--- src/rtl/lz77_match_ctrl_pkg.sv ---
// Shared constants, state encoding and the candidate-window builder used by
// the LZ77 match sequencer.
package lz77_pkg;

    localparam int SB_DEPTH  = 9;
    localparam int LA_DEPTH  = 8;
    localparam int CMP_BYTES = 7;
    localparam int OFF_W     = 4;
    localparam int CMP_W     = CMP_BYTES * 8;

    typedef enum logic [1:0] {
        ST_IDLE = 2'd0,
        ST_SCAN = 2'd1,
        ST_FIN  = 2'd2
    } state_e;

    // Byte k of the candidate: sb[off-k] while inside the search buffer,
    // otherwise it runs on into the lookahead (overlapping match).
    function automatic logic [CMP_W-1:0] build_cand(
        input logic [SB_DEPTH*8-1:0] sb,
        input logic [LA_DEPTH*8-1:0] la,
        input logic [OFF_W-1:0]      off
    );
        logic [CMP_W-1:0] cand;
        int               j;
        cand = '0;
        for (int k = 0; k < CMP_BYTES; k++) begin
            j = int'(off) - k;
            if (j >= 0 && j < SB_DEPTH)
                cand[(CMP_BYTES-1-k)*8 +: 8] = sb[j*8 +: 8];
            else if (j < 0)
                cand[(CMP_BYTES-1-k)*8 +: 8] = la[(-j-1)*8 +: 8];
        end
        return cand;
    endfunction

endpackage

--- src/rtl/lz77_match_ctrl_if.sv ---
// Request/result bundle between the encoder top-level FSM (master) and the
// match sequencer (slave).
interface lz77_match_ctrl_if;
    import lz77_pkg::*;

    logic                    start;
    logic [SB_DEPTH*8-1:0]   sb_data;
    logic [OFF_W-1:0]        sb_cnt;
    logic [LA_DEPTH*8-1:0]   la_data;
    logic [3:0]              la_cnt;
    logic                    busy;
    logic                    done;
    logic [OFF_W-1:0]        match_off;
    logic [2:0]              match_len;
    logic [7:0]              next_char;
    logic                    eos;

    modport master (
        output start, sb_data, sb_cnt, la_data, la_cnt,
        input  busy, done, match_off, match_len, next_char, eos
    );

    modport slave (
        input  start, sb_data, sb_cnt, la_data, la_cnt,
        output busy, done, match_off, match_len, next_char, eos
    );

endinterface

--- src/rtl/lz77_match_ctrl_cmp.sv ---
// 7-byte prefix comparator: counts equal bytes starting from the MSB byte.
module cmp
    import lz77_pkg::*;
(
    input  logic [CMP_W-1:0] buff1,
    input  logic [CMP_W-1:0] buff2,
    output logic [2:0]       len
);

    logic stop;

    always_comb begin
        len  = 3'd0;
        stop = 1'b0;
        for (int k = 0; k < CMP_BYTES; k++) begin
            if (!stop && buff1[(CMP_BYTES-1-k)*8 +: 8] == buff2[(CMP_BYTES-1-k)*8 +: 8])
                len = len + 3'd1;
            else
                stop = 1'b1;
        end
    end

endmodule

--- src/rtl/lz77_match_ctrl.sv ---
// LZ77 match sequencer: sweeps one search offset per cycle through a single
// comparator and returns the longest (offset, length, next_char) triple.
module lz77_match_ctrl
    import lz77_pkg::*;
(
    input  logic              clk,
    input  logic              reset,
    lz77_match_ctrl_if.slave  bus
);

    // state | meaning
    // IDLE  | waiting for start, last result held on the outputs
    // SCAN  | one search offset compared per cycle
    // FIN   | done pulse, result outputs freshly loaded
    localparam logic [1:0] IDLE = ST_IDLE;
    localparam logic [1:0] SCAN = ST_SCAN;
    localparam logic [1:0] FIN  = ST_FIN;

    logic [1:0]             state;
    logic [SB_DEPTH*8-1:0]  sb_q;
    logic [LA_DEPTH*8-1:0]  la_q;
    logic [OFF_W-1:0]       sb_cnt_q;
    logic [2:0]             lim;
    logic [2:0]             best_len;
    logic [OFF_W-1:0]       best_off;
    logic [OFF_W-1:0]       off;
    logic [OFF_W-1:0]       match_off_q;
    logic [2:0]             match_len_q;
    logic [7:0]             next_char_q;
    logic                   eos_q;

    logic [CMP_W-1:0]       la_word;
    logic [CMP_W-1:0]       cand;
    logic [2:0]             cmp_len;
    logic [2:0]             clen;
    logic                   upd;
    logic [2:0]             new_best_len;
    logic [OFF_W-1:0]       new_best_off;
    logic                   scan_end;
    logic [2:0]             start_lim;

    always_comb begin
        la_word = '0;
        for (int k = 0; k < CMP_BYTES; k++)
            la_word[(CMP_BYTES-1-k)*8 +: 8] = la_q[k*8 +: 8];
    end

    assign cand = build_cand(sb_q, la_q, off);

    cmp u_cmp (
        .buff1 (la_word),
        .buff2 (cand),
        .len   (cmp_len)
    );

    assign clen         = (cmp_len > lim) ? lim : cmp_len;
    assign upd          = (off < sb_cnt_q) && (clen > best_len);
    assign new_best_len = upd ? clen : best_len;
    assign new_best_off = upd ? off : best_off;
    assign scan_end     = (new_best_len == lim) || (off == OFF_W'(SB_DEPTH-1));

    // Only la_cnt-1 bytes may be matched so that next_char always exists.
    always_comb begin
        if (bus.la_cnt == 4'd0)
            start_lim = 3'd0;
        else if (bus.la_cnt >= 4'd8)
            start_lim = 3'd7;
        else
            start_lim = 3'(bus.la_cnt - 4'd1);
    end

    always_ff @(posedge clk) begin
        if (reset) begin
            state       <= IDLE;
            sb_q        <= '0;
            la_q        <= '0;
            sb_cnt_q    <= '0;
            lim         <= '0;
            best_len    <= '0;
            best_off    <= '0;
            off         <= '0;
            match_off_q <= '0;
            match_len_q <= '0;
            next_char_q <= '0;
            eos_q       <= 1'b0;
        end else begin
            case (state)
                IDLE: begin
                    if (bus.start) begin
                        sb_q     <= bus.sb_data;
                        la_q     <= bus.la_data;
                        sb_cnt_q <= bus.sb_cnt;
                        lim      <= start_lim;
                        best_len <= '0;
                        best_off <= '0;
                        off      <= '0;
                        if (bus.la_cnt == 4'd0) begin
                            state       <= FIN;
                            match_off_q <= '0;
                            match_len_q <= '0;
                            next_char_q <= bus.la_data[7:0];
                            eos_q       <= 1'b1;
                        end else begin
                            state <= SCAN;
                        end
                    end
                end
                SCAN: begin
                    best_len <= new_best_len;
                    best_off <= new_best_off;
                    // Result registers load on the way into FIN so they are
                    // already valid while done is high.
                    if (scan_end) begin
                        state       <= FIN;
                        match_off_q <= new_best_off;
                        match_len_q <= new_best_len;
                        next_char_q <= la_q[{new_best_len, 3'b000} +: 8];
                        eos_q       <= 1'b0;
                    end else begin
                        off <= off + OFF_W'(1);
                    end
                end
                FIN:     state <= IDLE;
                default: state <= IDLE;
            endcase
        end
    end

    assign bus.busy      = (state == SCAN);
    assign bus.done      = (state == FIN);
    assign bus.match_off = match_off_q;
    assign bus.match_len = match_len_q;
    assign bus.next_char = next_char_q;
    assign bus.eos       = eos_q;

endmodule

--- src/flat_wrapper.sv ---
// flat-port wrapper written by rule: the top's interface ports become plain ports
module lz77_match_ctrl_flat import lz77_pkg::*;
  (clk, reset, bus_start, bus_sb_data, bus_sb_cnt, bus_la_data, bus_la_cnt, bus_busy, bus_done, bus_match_off, bus_match_len, bus_next_char, bus_eos);
  lz77_match_ctrl_if bus_i ();
  input  logic clk;
  input  logic reset;
  input wire logic [$bits(bus_i.start)-1:0] bus_start;
  input wire logic [$bits(bus_i.sb_data)-1:0] bus_sb_data;
  input wire logic [$bits(bus_i.sb_cnt)-1:0] bus_sb_cnt;
  input wire logic [$bits(bus_i.la_data)-1:0] bus_la_data;
  input wire logic [$bits(bus_i.la_cnt)-1:0] bus_la_cnt;
  output wire logic [$bits(bus_i.busy)-1:0] bus_busy;
  output wire logic [$bits(bus_i.done)-1:0] bus_done;
  output wire logic [$bits(bus_i.match_off)-1:0] bus_match_off;
  output wire logic [$bits(bus_i.match_len)-1:0] bus_match_len;
  output wire logic [$bits(bus_i.next_char)-1:0] bus_next_char;
  output wire logic [$bits(bus_i.eos)-1:0] bus_eos;
  assign bus_i.start = bus_start;
  assign bus_i.sb_data = bus_sb_data;
  assign bus_i.sb_cnt = bus_sb_cnt;
  assign bus_i.la_data = bus_la_data;
  assign bus_i.la_cnt = bus_la_cnt;
  assign bus_busy = bus_i.busy;
  assign bus_done = bus_i.done;
  assign bus_match_off = bus_i.match_off;
  assign bus_match_len = bus_i.match_len;
  assign bus_next_char = bus_i.next_char;
  assign bus_eos = bus_i.eos;
  lz77_match_ctrl u_core (.clk(clk), .reset(reset), .bus(bus_i));
endmodule
--- config.mk ---
export PLATFORM = asap7
export DESIGN_NAME = lz77_match_ctrl_flat
export DESIGN_NICKNAME = d
export VERILOG_FILES = /design/src/rtl/lz77_match_ctrl_pkg.sv /design/src/rtl/lz77_match_ctrl_if.sv /design/src/rtl/lz77_match_ctrl_cmp.sv /design/src/rtl/lz77_match_ctrl.sv /design/src/flat_wrapper.sv
export SDC_FILE = /design/constraint.sdc
export NUM_CORES = 1
export LEC_CHECK = 0
export ABC_CLOCK_PERIOD_IN_PS = 2070
export BUFFER_PORTS_ARGS = -buffer_cell BUFx2_ASAP7_75t_R
export CAP_MARGIN = 20
export CORE_MARGIN = 1.5
export CORE_UTILIZATION = 35
export CORNER = WC
export CTS_CLUSTER_DIAMETER = 10
export DETAILED_ROUTE_END_ITERATION = 10
export MAX_ROUTING_LAYER = M5
export SYNTH_ARGS = -nofsm -noshare
export SYNTH_HDL_FRONTEND = slang
export SYNTH_SLANG_ARGS = --single-unit
--- constraint.sdc ---
# times in ps, capacitances in fF
create_clock -name clk -period 2070 [get_ports clk]
set_input_delay 103.5 -clock clk [delete_from_list [all_inputs] [get_ports clk]]
set_output_delay 103.5 -clock clk [all_outputs]
set_load 0.5 [all_outputs]
--- asap7_excerpts/config.mk ---
# From asap7/config.mk (excerpt)
# The design's config.mk overrides what is set with ?=.
export DONT_USE_CELLS          = *x1p*_ASAP7* *xp*_ASAP7*
export DONT_USE_CELLS          += SDF* ICG*
export MIN_ROUTING_LAYER       ?= M2
export MIN_CLK_ROUTING_LAYER   ?= M4
export MAX_ROUTING_LAYER       ?= M7
--- asap7_excerpts/tech.lef ---
# From asap7/lef/asap7_tech_1x_201209.lef (excerpt)
LAYER M1
  TYPE ROUTING ;
  DIRECTION VERTICAL ;
  PITCH 0.036 ;
  WIDTH 0.018 ;
END M1
LAYER M2
  TYPE ROUTING ;
  DIRECTION HORIZONTAL ;
  WIDTH 0.018 ;
  PITCH 0.045 0.036 ;
END M2
LAYER M3
  TYPE ROUTING ;
  DIRECTION VERTICAL ;
  PITCH 0.036 ;
  WIDTH 0.018 ;
END M3
LAYER M4
  TYPE ROUTING ;
  DIRECTION HORIZONTAL ;
  PITCH 0.048 ;
  WIDTH 0.024 ;
END M4
LAYER M5
  TYPE ROUTING ;
  DIRECTION VERTICAL ;
  PITCH 0.048 ;
  WIDTH 0.024 ;
END M5
LAYER M6
  TYPE ROUTING ;
  DIRECTION HORIZONTAL ;
  PITCH 0.064 ;
  WIDTH 0.032 ;
END M6
LAYER M7
  TYPE ROUTING ;
  DIRECTION VERTICAL ;
  PITCH 0.064 ;
  WIDTH 0.032 ;
  TYPE ROUTING ;
  DIRECTION VERTICAL ;
END M7
# From asap7/lef/asap7sc7p5t_28_R_1x_220121a.lef (excerpt)
SITE asap7sc7p5t
  CLASS CORE ;
  SIZE 0.054 BY 0.270 ;
END asap7sc7p5t
--- asap7_excerpts/setRC.tcl ---
# From asap7/setRC.tcl (excerpt)
# Resistance in kohm and capacitance in fF, per um of wire. Final timing uses extracted values instead.
set_layer_rc -layer M2 -resistance 4.62311E-02 -capacitance 1.84542E-01
set_layer_rc -layer M3 -resistance 3.63251E-02 -capacitance 1.53955E-01
set_layer_rc -layer M4 -resistance 2.03083E-02 -capacitance 1.89434E-01
set_layer_rc -layer M5 -resistance 1.93005E-02 -capacitance 1.71593E-01
set_layer_rc -layer M6 -resistance 1.18619E-02 -capacitance 1.76146E-01
set_layer_rc -layer M7 -resistance 1.25311E-02 -capacitance 1.47030E-01
set_wire_rc -signal -resistance 3.23151E-02 -capacitance 1.73323E-01
set_wire_rc -clock -resistance 5.13971E-02 -capacitance 1.44549E-01
--- asap7_excerpts/cells.lib ---
/* Parts of the Liberty data used for synthesis and timing (excerpt, values as in the source). It
   holds, for a selection of cell families, the type with the most total area after synthesis (run
   1). It also covers part of the worst setup path after synthesis (run 1). Delay tables are given
   for some arcs of that path. Further tables are examples, with their first few index points only.
   Units and nominal conditions, the same in each file, are given once. Other cells, attributes and
   tables are omitted. */
/* asap7/lib/NLDM/asap7sc7p5t_AO_RVT_SS_nldm_211120.lib.gz */
library (asap7sc7p5t_AO_RVT_SS_nldm_211120) {
  delay_model : table_lookup;
  capacitive_load_unit (1,ff);
  leakage_power_unit : "1pW";
  time_unit : "1ps";
  voltage_unit : "1V";
  nom_temperature : 100;
  nom_voltage : 0.63;
  operating_conditions (PVT_0P63V_100C) {
    process : 1;
    temperature : 100;
    voltage : 0.63;
  }
  lu_table_template (delay_template_7x7_x1) {
    variable_1 : input_net_transition;
    variable_2 : total_output_net_capacitance;
  }
  cell (AO31x2_ASAP7_75t_R) {
    area : 0.23328;
    pin (Y) {
      direction : output;
      function : "(A1 * A2 * A3) + (B)";
      timing () {
        related_pin : "A3";
        timing_sense : positive_unate;
        timing_type : combinational;
        cell_fall (delay_template_7x7_x1) {
          index_1 ("5, 10, 20, 40, 80, 160, 320");
          index_2 ("1.44, 2.88, 5.76, 11.52, 23.04, 46.08, 92.16");
          values ( \
            "29.7745, 34.4412, 42.3837, 56.9007, 85.0635, 140.993, 252.595", \
            "31.2387, 35.9049, 43.8496, 58.3646, 86.5347, 142.458, 254.062", \
            "33.8315, 38.491, 46.4434, 60.9654, 89.1352, 145.064, 256.667", \
            "38.6622, 43.3388, 51.314, 65.8248, 94.0005, 149.931, 261.537", \
            "45.8574, 50.7646, 58.9492, 73.6473, 101.865, 157.798, 269.416", \
            "55.4062, 60.6162, 69.1696, 84.1008, 112.475, 168.423, 280.051", \
            "68.3001, 74.1895, 83.2942, 98.6583, 127.26, 183.41, 295.225" \
          );
        }
      }
    }
    pin (A1) {
      direction : input;
      capacitance : 1.02485;
    }
    pin (A2) {
      direction : input;
      capacitance : 0.952211;
    }
    pin (A3) {
      direction : input;
      capacitance : 0.942882;
    }
    pin (B) {
      direction : input;
      capacitance : 0.85922;
    }
  }
}
/* asap7/lib/NLDM/asap7sc7p5t_INVBUF_RVT_SS_nldm_220122.lib.gz */
library (asap7sc7p5t_INVBUF_RVT_SS_nldm_211120) {
  cell (BUFx2_ASAP7_75t_R) {
    area : 0.0729;
    leakage_power () {
      value : 1885.9;
    }
    pin (Y) {
      direction : output;
      function : "A";
    }
    pin (A) {
      direction : input;
      capacitance : 0.5065;
    }
  }
}
/* asap7/lib/NLDM/asap7sc7p5t_OA_RVT_SS_nldm_211120.lib.gz */
library (asap7sc7p5t_OA_RVT_SS_nldm_211120) {
  lu_table_template (delay_template_7x7_x1) {
    variable_1 : input_net_transition;
    variable_2 : total_output_net_capacitance;
  }
  power_lut_template (power_template_7x7_x1) {
    variable_1 : input_transition_time;
    variable_2 : total_output_net_capacitance;
  }
  cell (OA211x2_ASAP7_75t_R) {
    area : 0.11664;
    leakage_power () {
      value : 2244.72;
    }
    pin (Y) {
      direction : output;
      function : "(A1 * B * C) + (A2 * B * C)";
      internal_power () {
        related_pin : "C";
        when : "(!A1 * A2 * B)";
        rise_power (power_template_7x7_x1) {
          index_1 ("5, 10, 20");
          index_2 ("1.44, 2.88, 5.76");
          values ( \
            "0.144204, 0.147983, 0.153356", \
            "0.143526, 0.147316, 0.152739", \
            "0.142332, 0.146423, 0.15177" \
          );
        }
      }
    }
    pin (A1) {
      direction : input;
      capacitance : 0.452518;
    }
    pin (A2) {
      direction : input;
      capacitance : 0.481403;
    }
    pin (B) {
      direction : input;
      capacitance : 0.364942;
    }
    pin (C) {
      direction : input;
      capacitance : 0.375156;
    }
  }
  cell (OAI21x1_ASAP7_75t_R) {
    area : 0.11664;
    pin (Y) {
      direction : output;
      function : "(!A1 * !A2) + (!B)";
      timing () {
        related_pin : "A1";
        timing_sense : negative_unate;
        timing_type : combinational;
        cell_rise (delay_template_7x7_x1) {
          index_1 ("5, 10, 20, 40, 80, 160, 320");
          index_2 ("0.72, 1.44, 2.88, 5.76, 11.52, 23.04, 46.08");
          values ( \
            "15.1121, 19.7883, 28.9971, 47.2945, 83.7666, 156.639, 302.286", \
            "16.5229, 21.1769, 30.4519, 48.7132, 85.1922, 158.079, 303.734", \
            "19.5484, 24.2141, 33.5061, 51.8059, 88.3018, 161.168, 306.681", \
            "24.8917, 30.4295, 39.6214, 58.0573, 94.6198, 167.424, 312.977", \
            "31.8561, 39.0261, 51.4414, 71.398, 107.616, 180.421, 324.972", \
            "40.9658, 50.5657, 66.8712, 93.0214, 134.208, 206.731, 351.596", \
            "53.2179, 65.57, 86.8311, 121.583, 175.307, 259.489, 403.246" \
          );
        }
      }
    }
    pin (A1) {
      direction : input;
      capacitance : 1.02824;
    }
    pin (A2) {
      direction : input;
      capacitance : 0.874367;
    }
    pin (B) {
      direction : input;
      capacitance : 1.16756;
    }
  }
}
/* asap7/lib/NLDM/asap7sc7p5t_SEQ_RVT_SS_nldm_220123.lib */
library (asap7sc7p5t_SEQ_RVT_SS_nldm_220123) {
  power_lut_template (passive_power_template_7x1) {
    variable_1 : input_transition_time;
  }
  cell (DFFHQNx1_ASAP7_75t_R) {
    area : 0.2916;
    leakage_power () {
      value : 3148.24;
    }
    pin (QN) {
      direction : output;
      function : "IQN";
    }
    pin (CLK) {
      direction : input;
      capacitance : 0.446638;
      internal_power () {
        when : "(!D * !QN)";
        fall_power (passive_power_template_7x1) {
          index_1 ("5, 10, 20");
          values ( \
            "0.451302, 0.449199, 0.445102" \
          );
        }
      }
    }
    pin (D) {
      direction : input;
      capacitance : 0.524726;
    }
    ff (IQN,IQNN) {
      clocked_on : "CLK";
      next_state : "!D";
    }
  }
}
/* asap7/lib/NLDM/asap7sc7p5t_SIMPLE_RVT_SS_nldm_211120.lib.gz */
library (asap7sc7p5t_SIMPLE_RVT_SS_nldm_211120) {
  cell (NAND2x1_ASAP7_75t_R) {
    area : 0.08748;
    leakage_power () {
      value : 1019.9;
    }
    pin (Y) {
      direction : output;
      function : "(!A) + (!B)";
    }
    pin (A) {
      direction : input;
      capacitance : 0.924899;
    }
    pin (B) {
      direction : input;
      capacitance : 0.924444;
    }
  }
  cell (OR2x2_ASAP7_75t_R) {
    area : 0.08748;
    leakage_power () {
      value : 1874.86;
    }
    pin (Y) {
      direction : output;
      function : "(A) + (B)";
    }
    pin (A) {
      direction : input;
      capacitance : 0.473034;
    }
    pin (B) {
      direction : input;
      capacitance : 0.486821;
    }
  }
}
# After elaboration in Yosys (flattened, before gate mapping)
# Index checks and enable logic that the tools add are counted.
[classes]
addsub = 28
magnitude_cmp = 25
n_eq_ne = 15
shifts = 15
muxes = 58
reduce_logical = 28
[ops]
columns = ["cell", "n"]
rows = [
  ["$shiftx 72x8->8", 7],
  ["$shiftx 64x32->8", 7],
  ["$sub 29x2->29 const B", 7],
  ["$neg 5->29", 6],
  ["$mux 8", 17],
  ["$shiftx 64x7->8", 1],
  ["$eq 8x8->1", 7],
  ["$mux 3", 13],
  ["$ge 5x1->1 const B", 6],
  ["$lt 5x1->1 const B", 6],
  ["$lt 5x5->1 const B", 6],
  ["$neg 4->29", 1],
  ["$mux 4", 6],
  ["$pmux 4 s2", 3],
  ["$pmux 8 s2", 1],
  ["$add 3x1->3 const B", 5],
  ["$sub 4x3->5 const B", 3],
  ["$logic_and 1x1->1", 14],
  ["$pmux 3 s2", 2],
  ["$mux 1", 10],
  ["$sub 4x2->5 const B", 2],
  ["$mux 2", 4],
  ["$gt 3x3->1", 2],
  ["$reduce_and 2->1", 3],
  ["other kinds (24)", 30],
]
[word_totals]
register_bits = 172
wordCells = 181

# Longest topological paths before layout
# Gate-level depths: netlist (run 1).
[depth]
ltp_word = 33
mapped_depth = 23
mapped_depth_nobuf = 15

# Hierarchy
# A second synthesis (run 1) with hierarchy kept.
[unflattened]
cells_unflattened = 1871
area_unflattened_um2 = 215.857
[by_module_without_submodules]
columns = ["module", "n_inst", "cells_each", "area_per_inst_um2", "seq_area_each_um2"]
rows = [
  ["lz77_match_ctrl", 1, 1789, 203.522, 50.155],
  ["cmp", 1, 82, 12.335, 0.000],
]

# Worst setup path after synthesis (run 1)
# No wires, ideal clock.
[synth_path]
path_kind = "reg-to-reg"
start = "register u_core.off[0]"
end = "register u_core.match_len_q[1], in the netlist u_core.bus.match_len[1]"
setup_ps = 7.9
arrival_ps = 1112.4
t_required_ps = 2062.1
setup_slack_ps = 949.6
path_stages_with_launch = 20
path_buffers = 4
cell_sequence = "DFFHQNx1 BUFx6f OAI21x1 XNOR2x2 OA211x2 OA211x2 AO221x1 OR5x1 OR5x1 OR4x1 OR4x1 AND4x1 AO21x1 BUFx6f OR4x1 AO31x2 BUFx6f OR3x1 OA211x2 BUFx6f"
[synth_between]
elab_chain_cells = 33
[synth_lines]
columns = ["item", "line", "text"]
rows = [
  ["start, declared", "lz77_match_ctrl.sv:26", "logic [OFF_W-1:0] off;"],
  ["start signal, assigned", "lz77_match_ctrl.sv:120", "off <= off + OFF_W'(1);"],
  ["parallel branches: the longest is 33 deep, another holds $neg 5->29", "--", ""],
  ["end signal, assigned", "lz77_match_ctrl.sv:116", "match_len_q <= new_best_len;"],
  ["end, declared", "lz77_match_ctrl.sv:28", "logic [2:0] match_len_q;"],
]
# Parallel ways; which one is timed is not known. The select of a mux whose other input is x is not followed.
# A chain may end at the register's enable or synchronous reset.

# Worst setup path after layout (run 1)
[layout_path]
start = "register u_core.off[1]"
end = "register u_core.next_char_q[4], in the netlist u_core.bus.next_char[4]"
[layout_between]
elab_chain_cells = 33
[layout_lines]
columns = ["item", "line", "text"]
rows = [
  ["parallel branches: the longest is 33 deep, another holds $neg 5->29", "--", ""],
  ["end signal, assigned", "lz77_match_ctrl.sv:101", "next_char_q <= bus.la_data[7:0];"],
  ["end signal, assigned", "lz77_match_ctrl.sv:117", "next_char_q <= la_q[{new_best_len, 3'b000} +: 8];"],
  ["end, declared", "lz77_match_ctrl.sv:29", "logic [7:0] next_char_q;"],
]
# Parallel ways; which one is timed is not known. The select of a mux whose other input is x is not followed.

# The excerpt's cells in the synthesized netlist (run 1)
[synth_cell_usage]
columns = ["cell", "n", "total_area_um2"]
rows = [
  ["DFFHQNx1", 172, 50.155],
  ["OA211x2", 274, 31.959],
  ["BUFx2", 290, 21.141],
  ["NAND2x1", 196, 17.146],
  ["OR2x2", 149, 13.035],
  ["OAI21x1", 35, 4.082],
  ["AO31x2", 9, 2.100],
  ["types not in the excerpt (36)", 1017, 107.105],
  ["all cells", 2142, 246.723],
]

# Slew, load and delay along the worst setup path after synthesis (run 1)
# No wires, ideal clock.
[synth_launch]
path_kind = "reg-to-reg"
launch_clock_arrival_ps = 0.0
[synth_path_arcs]
columns = ["cell", "arc", "edges", "input_transition_ps", "fanout", "load_cap_fF", "arc_delay_ps", "t_out_ps"]
rows = [
  ["DFFHQNx1", "CLK -> QN", "rise -> fall", 0.0, 5, 3.53, 92.8, 92.8],
  ["BUFx6f", "A -> Y", "fall -> fall", 61.0, 10, 6.82, 45.6, 138.4],
  ["OAI21x1", "A1 -> Y", "fall -> rise", 20.5, 9, 5.17, 48.2, 186.7],
  ["XNOR2x2", "B -> Y", "rise -> fall", 84.2, 10, 4.19, 79.4, 266.1],
  ["OA211x2", "B -> Y", "fall -> fall", 32.7, 1, 0.37, 57.4, 323.4],
  ["OA211x2", "C -> Y", "fall -> fall", 19.0, 3, 1.79, 61.5, 384.9],
  ["AO221x1", "C -> Y", "fall -> fall", 26.3, 1, 0.43, 47.2, 432.1],
  ["OR5x1", "B -> Y", "fall -> fall", 16.9, 1, 0.47, 63.1, 495.2],
  ["OR5x1", "E -> Y", "fall -> fall", 23.4, 2, 1.04, 77.3, 572.5],
  ["OR4x1", "D -> Y", "fall -> fall", 29.7, 5, 3.42, 80.8, 653.3],
  ["OR4x1", "D -> Y", "fall -> fall", 49.3, 6, 4.00, 87.1, 740.4],
  ["AND4x1", "D -> Y", "fall -> fall", 54.8, 2, 1.59, 44.2, 784.6],
  ["AO21x1", "B -> Y", "fall -> fall", 22.1, 2, 2.12, 43.8, 828.3],
  ["BUFx6f", "A -> Y", "fall -> fall", 29.4, 10, 6.19, 35.9, 864.2],
  ["OR4x1", "D -> Y", "fall -> fall", 18.0, 1, 0.94, 61.3, 925.5],
  ["AO31x2", "A3 -> Y", "fall -> fall", 24.8, 2, 1.67, 35.7, 961.2],
  ["BUFx6f", "A -> Y", "fall -> fall", 15.4, 10, 5.22, 29.9, 991.1],
  ["OR3x1", "A -> Y", "fall -> fall", 16.1, 1, 0.36, 39.6, 1030.7],
  ["OA211x2", "B -> Y", "fall -> fall", 15.4, 1, 1.12, 54.7, 1085.4],
  ["BUFx6f", "A -> Y", "fall -> fall", 22.9, 1, 0.52, 27.0, 1112.4],
]
[synth_path_end]
arrival_ps = 1112.4
t_required_ps = 2062.1
setup_slack_ps = 949.6

==> flow_summary.yaml, run 1 <==
power_and_ir_drop:
  p_int_mw: 0.216
  p_leak_nw: 3110
  power.share.switching_pct: 35.1
  p_comb_share_pct: 39.8
  ir_worst_vdd_v: 0.000564
  power_switching_mw: 0.118
  p_seq_share_pct: 31.1
  clock_power_share_pct: 29.1
  powerDensity_mw_per_mm2: 1340
yosys:
  postSynthAreaPerCell_um2: 0.115
  synth.cell_area_um2: 247
  yosysTopAreaCell: "DFFHQNx1"
  ys_warn_count: 1
  synth-compound-area-share_pct: 39.8
  synthXorXnorAreaFrac_pct: 2.80
  yosysUniqueCellTypes: 43
  synth_comb_area_leader: "compound AO/OA/AOI/OAI gates"
  synthCells: 2142
  ys_ff_latch: 172
  yosys-top-cells-area: "DFFHQNx1 (20%), OA211x2 (13%), BUFx2 (8.6%)"
  syn_nets: 2289
  synth_top_area_share_pct: 20.3
  yosys.area_share.simple_pct: 24.4
  yosysSeqAreaShare_pct: 20.3
  synth_adder_area_share_pct: 0.106
die:
  io_pins: 165
  floorplan.die.height_um: 29.6
  fp.coreArea_um2: 694
  dieArea_um2: 873
  initial_utilization_pct: 35.5
  die_x_um: 29.6
  fp-row-count: 97
cells_and_area:
  layout_commonest_cell: "OA211x2"
  fillers: 3404
  final_cell_mix: "OA211x2 (274), NAND2x1 (196), BUFx2 (173), DFFHQNx1 (168), OR2x2 (149)"
  nets: 2169
  instances_no_fill: 2278
  fin_util_pct: 36.4
  antennaDiodeCount: 0
  layout-drive-gt1-share_pct: 45.8
  syn_to_final_growth_pct: 2.41
global_route:
  grt_max_degree: 98
  grt-ovfl-total: 0
  track_usage_pct: 15.0
  grt_pass1_vias: 18100
  grt_pass1_wl_um: 12100
cts:
  clock-sinks: 172
  clk_latency_ps: 130
  cts_resized: 0
  post-cts-setup-buffers: 0
  cts_tree: "done"
  clk_pin_slew_ps: 22
  hold_buffers: 0
  clock_path_buffers: 2
  htree_levels: 4
  cts_root_buffer: "BUFx8"
  cts-buffers-inserted: 17
setup_path:
  crit_required_ps: 2186
  crit_family: "simple AND/OR/NAND/NOR gates"
  critPathMaxStageDelay_ps: 178
  cp-start-kind: "register"
  end_kind: "register"
  critPathMaxFanout: 70
  cpMostUsedCell: "OR4x1"
  crit_chain: "BUFx5, AND3x1, BUFx2, AND3x1, OAI21x1, AO21x1, AO21x1, OR5x1, OR5x1, OR4x1, OR4x1, AO32x2, BUFx2, AND2x4, AO32x1, AO22x1, OR4x1, OA211x2"
  slowest_stage: "DFFHQNx3"
  r2r_slack_ps: 507
  cp.arrival_ps: 1679
  worstSetupPathType: "register to register"
  path_buf_inv: 3
hold_path:
  min_path_type: "input pin to register"
route:
  via_count: 21600
  routedWlPerCell_um: 3.82
  drt-initial-drc-count: 853
  ant_nets: 0
  drtPass1Iterations: 6
  finalWirelength_um: 8700
  drc: 0
  avgViaCountPerCell: 9.46
timing:
  period_minus_slack_ps: 1563
  rsz0062_at_grt: "no"
  post-route-period-util_pct: 75.5
  final.setup_skew_ps: 20.6
  finalSetupViolCount: 0
  setup_tns_ps: 0
  slew_headroom_pct: 10.7
  hold_violations: 0
  finalMaxSlewViolations: 0
  worst_slew_pin_slew_ps: 286
  max_freq_mhz: 640
  hold_slack_ps: 22.7
placed_design:
  place_hpwl_um: 6810
  dp.cells: 2246
  gp_congestion: 0.792
  io_buffer_count: 164
outcome:
  run_status: "finished clean"
run:
  cap_violations: 0
-- synth_stat cells, drive strengths merged --
master / instances
AND2: 60
AND3: 58
AND4: 33
AND5: 13
AO21: 110
AO211: 17
AO22: 19
AO221: 41
AO222: 11
AO31: 9
AO32: 43
AO33: 1
AOI21: 42
AOI211: 23
AOI22: 16
AOI221: 14
BUF: 324
DFFHQN: 172
INV: 145
MAJ: 2
NAND2: 196
NAND3: 10
NOR2: 40
NOR3: 5
OA21: 122
OA211: 274
OA22: 1
OA222: 3
OA31: 14
OA33: 1
OAI21: 35
OAI22: 4
OR2: 149
OR3: 47
OR4: 34
OR5: 11
XNOR2: 36
XOR2: 7
-- routing by layer --
layer / routed length [um] / vias up / global-route usage (%) / share of wire, %
M5: 350 / 0 / 3.04 / 4.0
M4: 1200 / 294 / 4.21 / 14
M7: 0 / - / - / 0
M6: 0 / 0 / - / 0
M2: 3040 / 11600 / 25.8 / 35
M3: 4120 / 2149 / 23.1 / 47
M1: - / 7475 / - / -
-- power by group through the flow --
stage / sequential (mW) / clock [mW] / combinational (mW)
2_1_floorplan: 0.102 / 0 / 0.120
3_3_place_gp: 0.107 / 0 / 0.131
3_5_place_dp: 0.107 / 0 / 0.131
4_1_cts: 0.105 / 0.0987 / 0.132
5_1_grt: 0.105 / 0.102 / 0.138
6_report: 0.105 / 0.0981 / 0.134
-- worst paths after layout --
kind / start / endpoint / depth (start not counted)
hold reg to reg: u_core.bus.match_off[0] / u_core.bus.match_off[0] / 1
hold / removal: bus_la_data[58] / u_core.la_q[58] / 2
setup reg to reg: u_core.off[1] / u_core.bus.next_char[4] / 18
setup / recovery: u_core.off[1] / u_core.bus.next_char[4] / 18
-- registers in the layout (all words and copies together) (netlist names) --
name and count:
u_core.bus.next_char 8, u_core.state 2, u_core.bus.match_len 3, u_core.lim 3, u_core.bus.eos 1, u_core.best_off 4
u_core.off 4, u_core.best_len 3, u_core.la_q 64, u_core.bus.match_off 4, u_core.sb_q 72, u_core.sb_cnt_q 4
-- cell type report --
class	instances	area, um^2	area share (%)
Timing Repair Buffer	185	13.9	5.51
Clock inverter	10	2.38	0.941
Clock buffer	22	6.85	2.71
Inverter	145	6.47	2.56
Sequential cell	172	50.2	19.9
Tap cell	243	7.09	2.80
Multi-Input combinational cell	1501	166	65.6
-- stage by stage --
step / setup slack, ps / area (um^2) / power [mW]
final: 507 / 253 / 0.338
after global routing: 494 / 253 / 0.345
after CTS: 570 / 253 / 0.335
after detailed placement: 574 / 243 / 0.238
after global placement: 584 / 243 / 0.238
after floorplan: 950 / 247 / 0.222
-- cell families after synthesis --
family	after synthesis
simple gates	656
xor+xnor	43
buf+inv	469
compound gates	800
fa+ha+maj	2
flops	172
(Power assumes the default switching activity.)
==> run 2, diff against run 1 <==
--- a/config.mk
+++ b/config.mk
@@ -5,7 +5,7 @@
 export SDC_FILE = /design/constraint.sdc
 export NUM_CORES = 1
 export LEC_CHECK = 0
-export ABC_CLOCK_PERIOD_IN_PS = 2070
+export ABC_CLOCK_PERIOD_IN_PS = 1330
 export BUFFER_PORTS_ARGS = -buffer_cell BUFx2_ASAP7_75t_R
 export CAP_MARGIN = 20
 export CORE_MARGIN = 1.5
==> constraint.sdc (replaced) <==
# times in ps, capacitances in fF
create_clock -name clk -period 1330 [get_ports clk]
set_input_delay 66.5 -clock clk [delete_from_list [all_inputs] [get_ports clk]]
set_output_delay 66.5 -clock clk [all_outputs]
set_load 0.5 [all_outputs]
==> run 2 against run 1 <==
Effect of this change: setup slack worse by 460 ps; first-iteration DRC count decreased by 11%; clock skew down 8.1 ps; clock power grew 47%; global-route usage increased by 0.12 points; routed wire length up 0.70%; flip-flop and latch count did not move; count of clock-buffer cells in the layout shrank 3; largest cell class unchanged.
==> flow_summary.yaml, run 2 (synthesis results as in run 1) <==
hold_path:
  min_path_type: "input pin to register"
cts:
  cts_root_buffer: "BUFx8"
  cts-buffers-inserted: 17
  cts_tree: "done"
  htree_levels: 4
  clk_latency_ps: 127
  clock_path_buffers: 2
  hold_buffers: 30
  clk_pin_slew_ps: 22
  post-cts-setup-buffers: 0
  cts_resized: 0
  clock-sinks: 172
power_and_ir_drop:
  ir_worst_vdd_v: 0.000887
  powerDensity_mw_per_mm2: 2010
  finalPower_mw: 0.517
  p_leak_nw: 3220
global_route:
  grt_pass1_vias: 18500
  grt_max_degree: 103
  grt-ovfl-total: 0
  grt_pass1_wl_um: 12100
  track_usage_pct: 15.1
route:
  drt-m2-wl_um: 2990
  ant_nets: 0
  drt-initial-drc-count: 761
  dr_wl_m4_um: 1270
  routedWlPerCell_um: 3.75
  wl_m3_um: 4050
  finalWirelength_um: 8770
  drtPass1Iterations: 4
  drc: 0
  avgViaCountPerCell: 9.29
  via_count: 21700
cells_and_area:
  layout_commonest_cell: "OA211x2"
  syn_to_final_growth_pct: 4.45
  antennaDiodeCount: 0
  nets: 2231
  top_register: "u_core.sb_q"
  final_cell_area_um2: 258
  largest_reg_flops: 72
  regArea_um2: 50.2
  fillers: 3433
  multi_input_area_um2: 166
  layout-drive-gt1-share_pct: 47.4
  final_cell_mix: "OA211x2 (274), BUFx2 (225), NAND2x1 (196), DFFHQNx1 (168), OR2x2 (149)"
setup_path:
  critPathMaxFanout: 59
  cp-start-kind: "register"
  worstSetupPathType: "register to register"
  crit_required_ps: 1443
  critPathMaxStageDelay_ps: 165
  slowest_stage: "DFFHQNx3"
  cpMostUsedCell: "OR4x1"
  crit_chain: "BUFx5, NAND2x1, OA21x2, AO21x1, AOI221x1, AO21x1, OR5x1, OR5x1, OR4x1, OR4x1, AO32x2, BUFx6f, AND2x4, AO32x1, AO22x1, OR4x1, OA211x2"
  cp.arrival_ps: 1394
  end_kind: "register"
outcome:
  run_status: "finished clean"
timing:
  setup_tns_ps: 0
  finalWorstSetupSlack_ps: 49.0
  hold_slack_ps: 14.4
  rsz0062_at_grt: "no"
  hold_violations: 0
  finalSetupViolCount: 0
  slew_headroom_pct: 8.86
  period_minus_slack_ps: 1281
  final.setup_skew_ps: 12.5
  max_freq_mhz: 781
  worst_slew_pin_slew_ps: 292
  finalMaxSlewViolations: 0
  post-route-period-util_pct: 96.3
die:
  floorplan.die.height_um: 29.6
  fp.coreArea_um2: 694
  io_pins: 165
  fp-row-count: 97
  die_x_um: 29.6
  dieArea_um2: 873
  initial_utilization_pct: 35.5
placed_design:
  place_area_um2: 247
  place_ws_ps: 90.5
  io_buffer_count: 164
  gp_congestion: 0.811
  place_hpwl_um: 6940
run:
  cap_violations: 0
run 2: changes by cell type in the layout (fill, tap and decap cells not counted), moves of 3 or more:
cell / before / now
BUFx6f: 1 / 11
CKINVDCx8: 3 / 0
INVx6: 1 / 4
BUFx2: 173 / 225
run 2: critical path: cells and delay by family, from the launching register on:
kind / cells / cell delay (ps)
compound gates: 8 / 394
buf+inv: 2 / 154
simple gates: 7 / 504
flops: 1 / 165
run 2: through the flow:
step / std cells / util, %
floorplan: 2142 / -
global placement: 2278 / 35.5
detailed placement: 2278 / 35.5
CTS: 2340 / 37.1
global route: 2340 / 37.1
finish: 2340 / 37.1
run 2: metal layers:
| metal | global-route usage, % | part of all wire (%) |
|---|---|---|
| M2 | 25.5 | 34 |
| M3 | 22.6 | 46 |
| M4 | 4.97 | 14 |
| M5 | 3.87 | 5.2 |
| M6 | - | 0 |
| M7 | - | 0 |
run 2: final cells by class:
class | instances | share of cell area (%)
clock buffers | 19 | 2.31
clock inverters | 13 | 1.19
inverters | 145 | 2.51
multi-input cells | 1501 | 64.3
flip-flops and latches | 172 | 19.5
well taps | 243 | 2.75
repair buffers | 247 | 7.44
run 2: path summary, 6_finish.rpt:
path	startpoint	end	slack, ps	depth (start not counted)
max	u_core.off[1]	u_core.bus.next_char[5]	49	17
min	bus_la_cnt[3]	u_core.lim[0]	14	3
max reg2reg	u_core.off[1]	u_core.bus.next_char[5]	49	17
min reg2reg	u_core.bus.match_off[0]	u_core.bus.match_off[0]	90	1
run 2: report_power, final:
group	switching, mW	internal, mW	total [mW]	leakage, nW
sequential	0.0201	0.142	0.163	481
combinational	0.105	0.103	0.210	2580
clock	0.0614	0.0826	0.144	160
total	0.186	0.328	0.517	3220
==> run 3, diff against run 2 <==
--- a/config.mk
+++ b/config.mk
@@ -16,4 +16,6 @@
 export MAX_ROUTING_LAYER = M5
 export SYNTH_ARGS = -nofsm -noshare
 export SYNTH_HDL_FRONTEND = slang
+export SYNTH_HIERARCHICAL = 1
+export SYNTH_MINIMUM_KEEP_SIZE = 0
 export SYNTH_SLANG_ARGS = --single-unit
==> run 3 against run 2 <==
Effect of this change: clock power barely moved; cell area fell by 12%; sequential power fell by 6%; sequential share of layout area rose by 2.7 points; via count fell by 19%; total power fell by 14%; clock skew rose by 3.9 ps; count of clock-buffer cells in the layout rose by 3; setup slack improved by 2.8 ps; largest power group is now sequential cells.
==> flow_summary.yaml, run 3 <==
cells_and_area:
  layout-drive-gt1-share_pct: 49.2
  layout_commonest_cell: "BUFx2"
  syn_to_final_growth_pct: 4.74
  multi_input_area_um2: 137
  top_register: "u_core/sb_q"
  largest_reg_flops: 72
  regArea_um2: 50.3
  instances_no_fill: 2042
  antennaDiodeCount: 0
  fillers: 2957
  nets: 1994
  final_cell_mix: "BUFx2 (241), OA211x2 (223), DFFHQNx1 (168), AO21x1 (158), NAND2x1 (157)"
setup_path:
  critPathMaxStageDelay_ps: 146
  cp-start-kind: "register"
  critPathMaxFanout: 28
  worstSetupPathType: "register to register"
  startpoint: "u_core/off[0]"
  slowest_stage: "DFFHQNx3"
  crit_required_ps: 1412
  r2r_start: "u_core/off[0]"
  worst_r2r_endpoint: "u_core/bus.next_char[6]"
  end_kind: "register"
  endpoint: "u_core/bus.next_char[6]"
  cp.arrival_ps: 1360
  reg2reg_depth: 22
  crit_chain: "BUFx2, OR2x2, OA211x2, OR3x1, OA211x2, OA222x2, INVx1, XNOR2x1, AND4x1, AND5x2, AND4x2, AO32x1, AO21x1, OA211x2, AOI21x1, AOI22x1, BUFx2, NAND2x2, OAI21x1, AO31x2, NAND2x2, AOI221x1"
  r2r_slack_ps: 52
  cpMostUsedCell: "OA211x2"
route:
  via_count: 17700
  finalWirelength_um: 6710
  routedWlPerCell_um: 3.29
  drc: 0
  drt-initial-drc-count: 524
  ant_nets: 0
  avgViaCountPerCell: 8.65
  drtPass1Iterations: 4
yosys:
  yosys-top-cells-area: "DFFHQNx1 (23%), OA211x2 (12%), BUFx2 (9.7%)"
  syn_nets: 2018
  async_flop_share_pct: 0
  synth_common_cells: "BUFx2 (286), OA211x2 (223), DFFHQNx1 (172)"
  yosysUniqueCellTypes: 46
  synth.cell_area_um2: 216
  synthCells: 1871
  synth.most_common_cell: "BUFx2"
  ys_ff_latch: 172
  ys_warn_count: 34
  yosysSeqAreaShare_pct: 23.2
  yosysTopAreaCell: "DFFHQNx1"
  postSynthAreaPerCell_um2: 0.115
  yosys_most_used_dff: "DFFHQNx1"
  synth_top_area_share_pct: 23.2
timing:
  hold_violations: 0
  rsz0062_at_grt: "no"
  final.setup_skew_ps: 16.4
  post-route-period-util_pct: 96.1
  setup_tns_ps: 0
  max_freq_mhz: 782
  finalSetupViolCount: 0
  finalWorstSetupSlack_ps: 51.8
  slew_headroom_pct: 5.38
  period_minus_slack_ps: 1278
  finalMaxSlewViolations: 0
  worst_slew_pin_slew_ps: 303
outcome:
  run_status: "finished clean"
global_route:
  grt_pass1_wl_um: 9490
  grt_pass1_vias: 15200
  grt_max_degree: 96
  grt-ovfl-total: 0
  track_usage_pct: 13.1
power_and_ir_drop:
  powerDensity_mw_per_mm2: 1980
  ir_worst_vdd_v: 0.000942
  p_leak_nw: 2870
cts:
  clock-sinks: 172
  htree_levels: 4
  clock_path_buffers: 2
  post-cts-setup-buffers: 0
  clk_latency_ps: 125
  cts-buffers-inserted: 17
  clk_pin_slew_ps: 21
  cts_root_buffer: "BUFx8"
  cts_tree: "done"
placed_design:
  dp.cells: 1956
  io_buffer_count: 164
  place_hpwl_um: 5270
  place_ws_ps: 76.5
  gp_congestion: 0.778
die:
  dieArea_um2: 775
  fp-row-count: 91
  die_x_um: 27.8
  fp.coreArea_um2: 609
  io_pins: 165
  floorplan.die.height_um: 27.8
  initial_utilization_pct: 35.4
hold_path:
  min_path_type: "input pin to register"
run:
  cap_violations: 0
==> run 3: changes by cell type in the layout (fill, tap and decap cells not counted), sizes merged, moves of 23 or more <==
cell,previous run,this run
OA211,274,223
AOI21,42,16
OR2,149,101
OA21,122,99
AO21,110,158
NAND2,196,159
AO32,43,13
OR4,34,8
==> run 3: layout make-up <==
| class | instances | share of cell area (%) |
|---|---|---|
| multi-input combinational | 1251 | 60.6 |
| sequential | 172 | 22.2 |
| timing repair buffer | 252 | 8.31 |
| inverter | 153 | 3.01 |
| clock buffer | 22 | 2.86 |
| tap | 182 | 2.35 |
| clock inverter | 10 | 0.677 |
==> run 3: power breakdown <==
group,total (mW),internal (mW),switching [mW]
Clock,0.142,0.0861,0.0554
Sequential,0.154,0.138,0.0157
Combinational,0.151,0.0801,0.0686
Total,0.447,0.304,0.140
==> run 3: repair_timing <==
| action | in CTS | in global routing |
|---|---|---|
| resized for setup | 0 | 0 |
| endpoints found under the hold margin | 54 | 0 |
| hold buffers | 54 | 0 |
| setup endpoints to repair | 0 | 0 |
==> run 3: cells by family (layout without fill, tap and decap cells) <==
| logic type | Yosys count | after routing | synth area share (%) |
|---|---|---|---|
| flip-flops | 172 | 172 | 23.2 |
| XOR/XNOR | 67 | 67 | 5.07 |
| buffers and inverters | 448 | 437 | 13.3 |
| AO/OA/AOI/OAI | 666 | 666 | 36.5 |
| AND/OR/NAND/NOR | 518 | 518 | 21.8 |
==> run 3: per-layer routing <==
metal	routed length (um)	global-route usage [%]	vias up
M4	792	3.31	161
M3	2990	18.6	1380
M5	218	2.56	0
M2	2710	24.8	9671
M6	0	-	0
M7	0	-	-
M1	-	-	6461
==> run 3: worst min-delay path by stage <==
stage / from / end / depth (start not counted)
after floorplan: u_core/bus.match_len[0] / u_core/bus.match_len[0] / 1
after global placement: u_core/bus.match_len[0] / u_core/bus.match_len[0] / 1
after detailed placement: u_core/bus.match_len[1] / u_core/bus.match_len[1] / 1
after CTS: bus_la_data[1] / u_core/bus.next_char[1] / 4
after global routing: bus_sb_data[13] / u_core/sb_q[13] / 3
final: bus_sb_data[23] / u_core/sb_q[23] / 3
==> run 3: stage by stage <==
stage	hold slack, ps	power [mW]	util [%]	area [um^2]
6_report	17.2	0.447	37.1	226
2_1_floorplan	82.6	0.286	-	216
3_3_place_gp	85.6	0.304	35.2	214
5_1_grt	8.41	0.459	37.1	226
4_1_cts	15.4	0.446	37.1	226
3_5_place_dp	86.0	0.304	35.2	214
==> run 3: worst max-delay path: cells and delay by family (launching register included) <==
| family | cells | cell delay [ps] |
|---|---|---|
| AOI/OAI and AO/OA | 11 | 492 |
| xor gates and xnor gates | 1 | 33 |
| buffers and inverters | 3 | 168 |
| DFF | 1 | 146 |
| and+or+nand+nor | 7 | 385 |
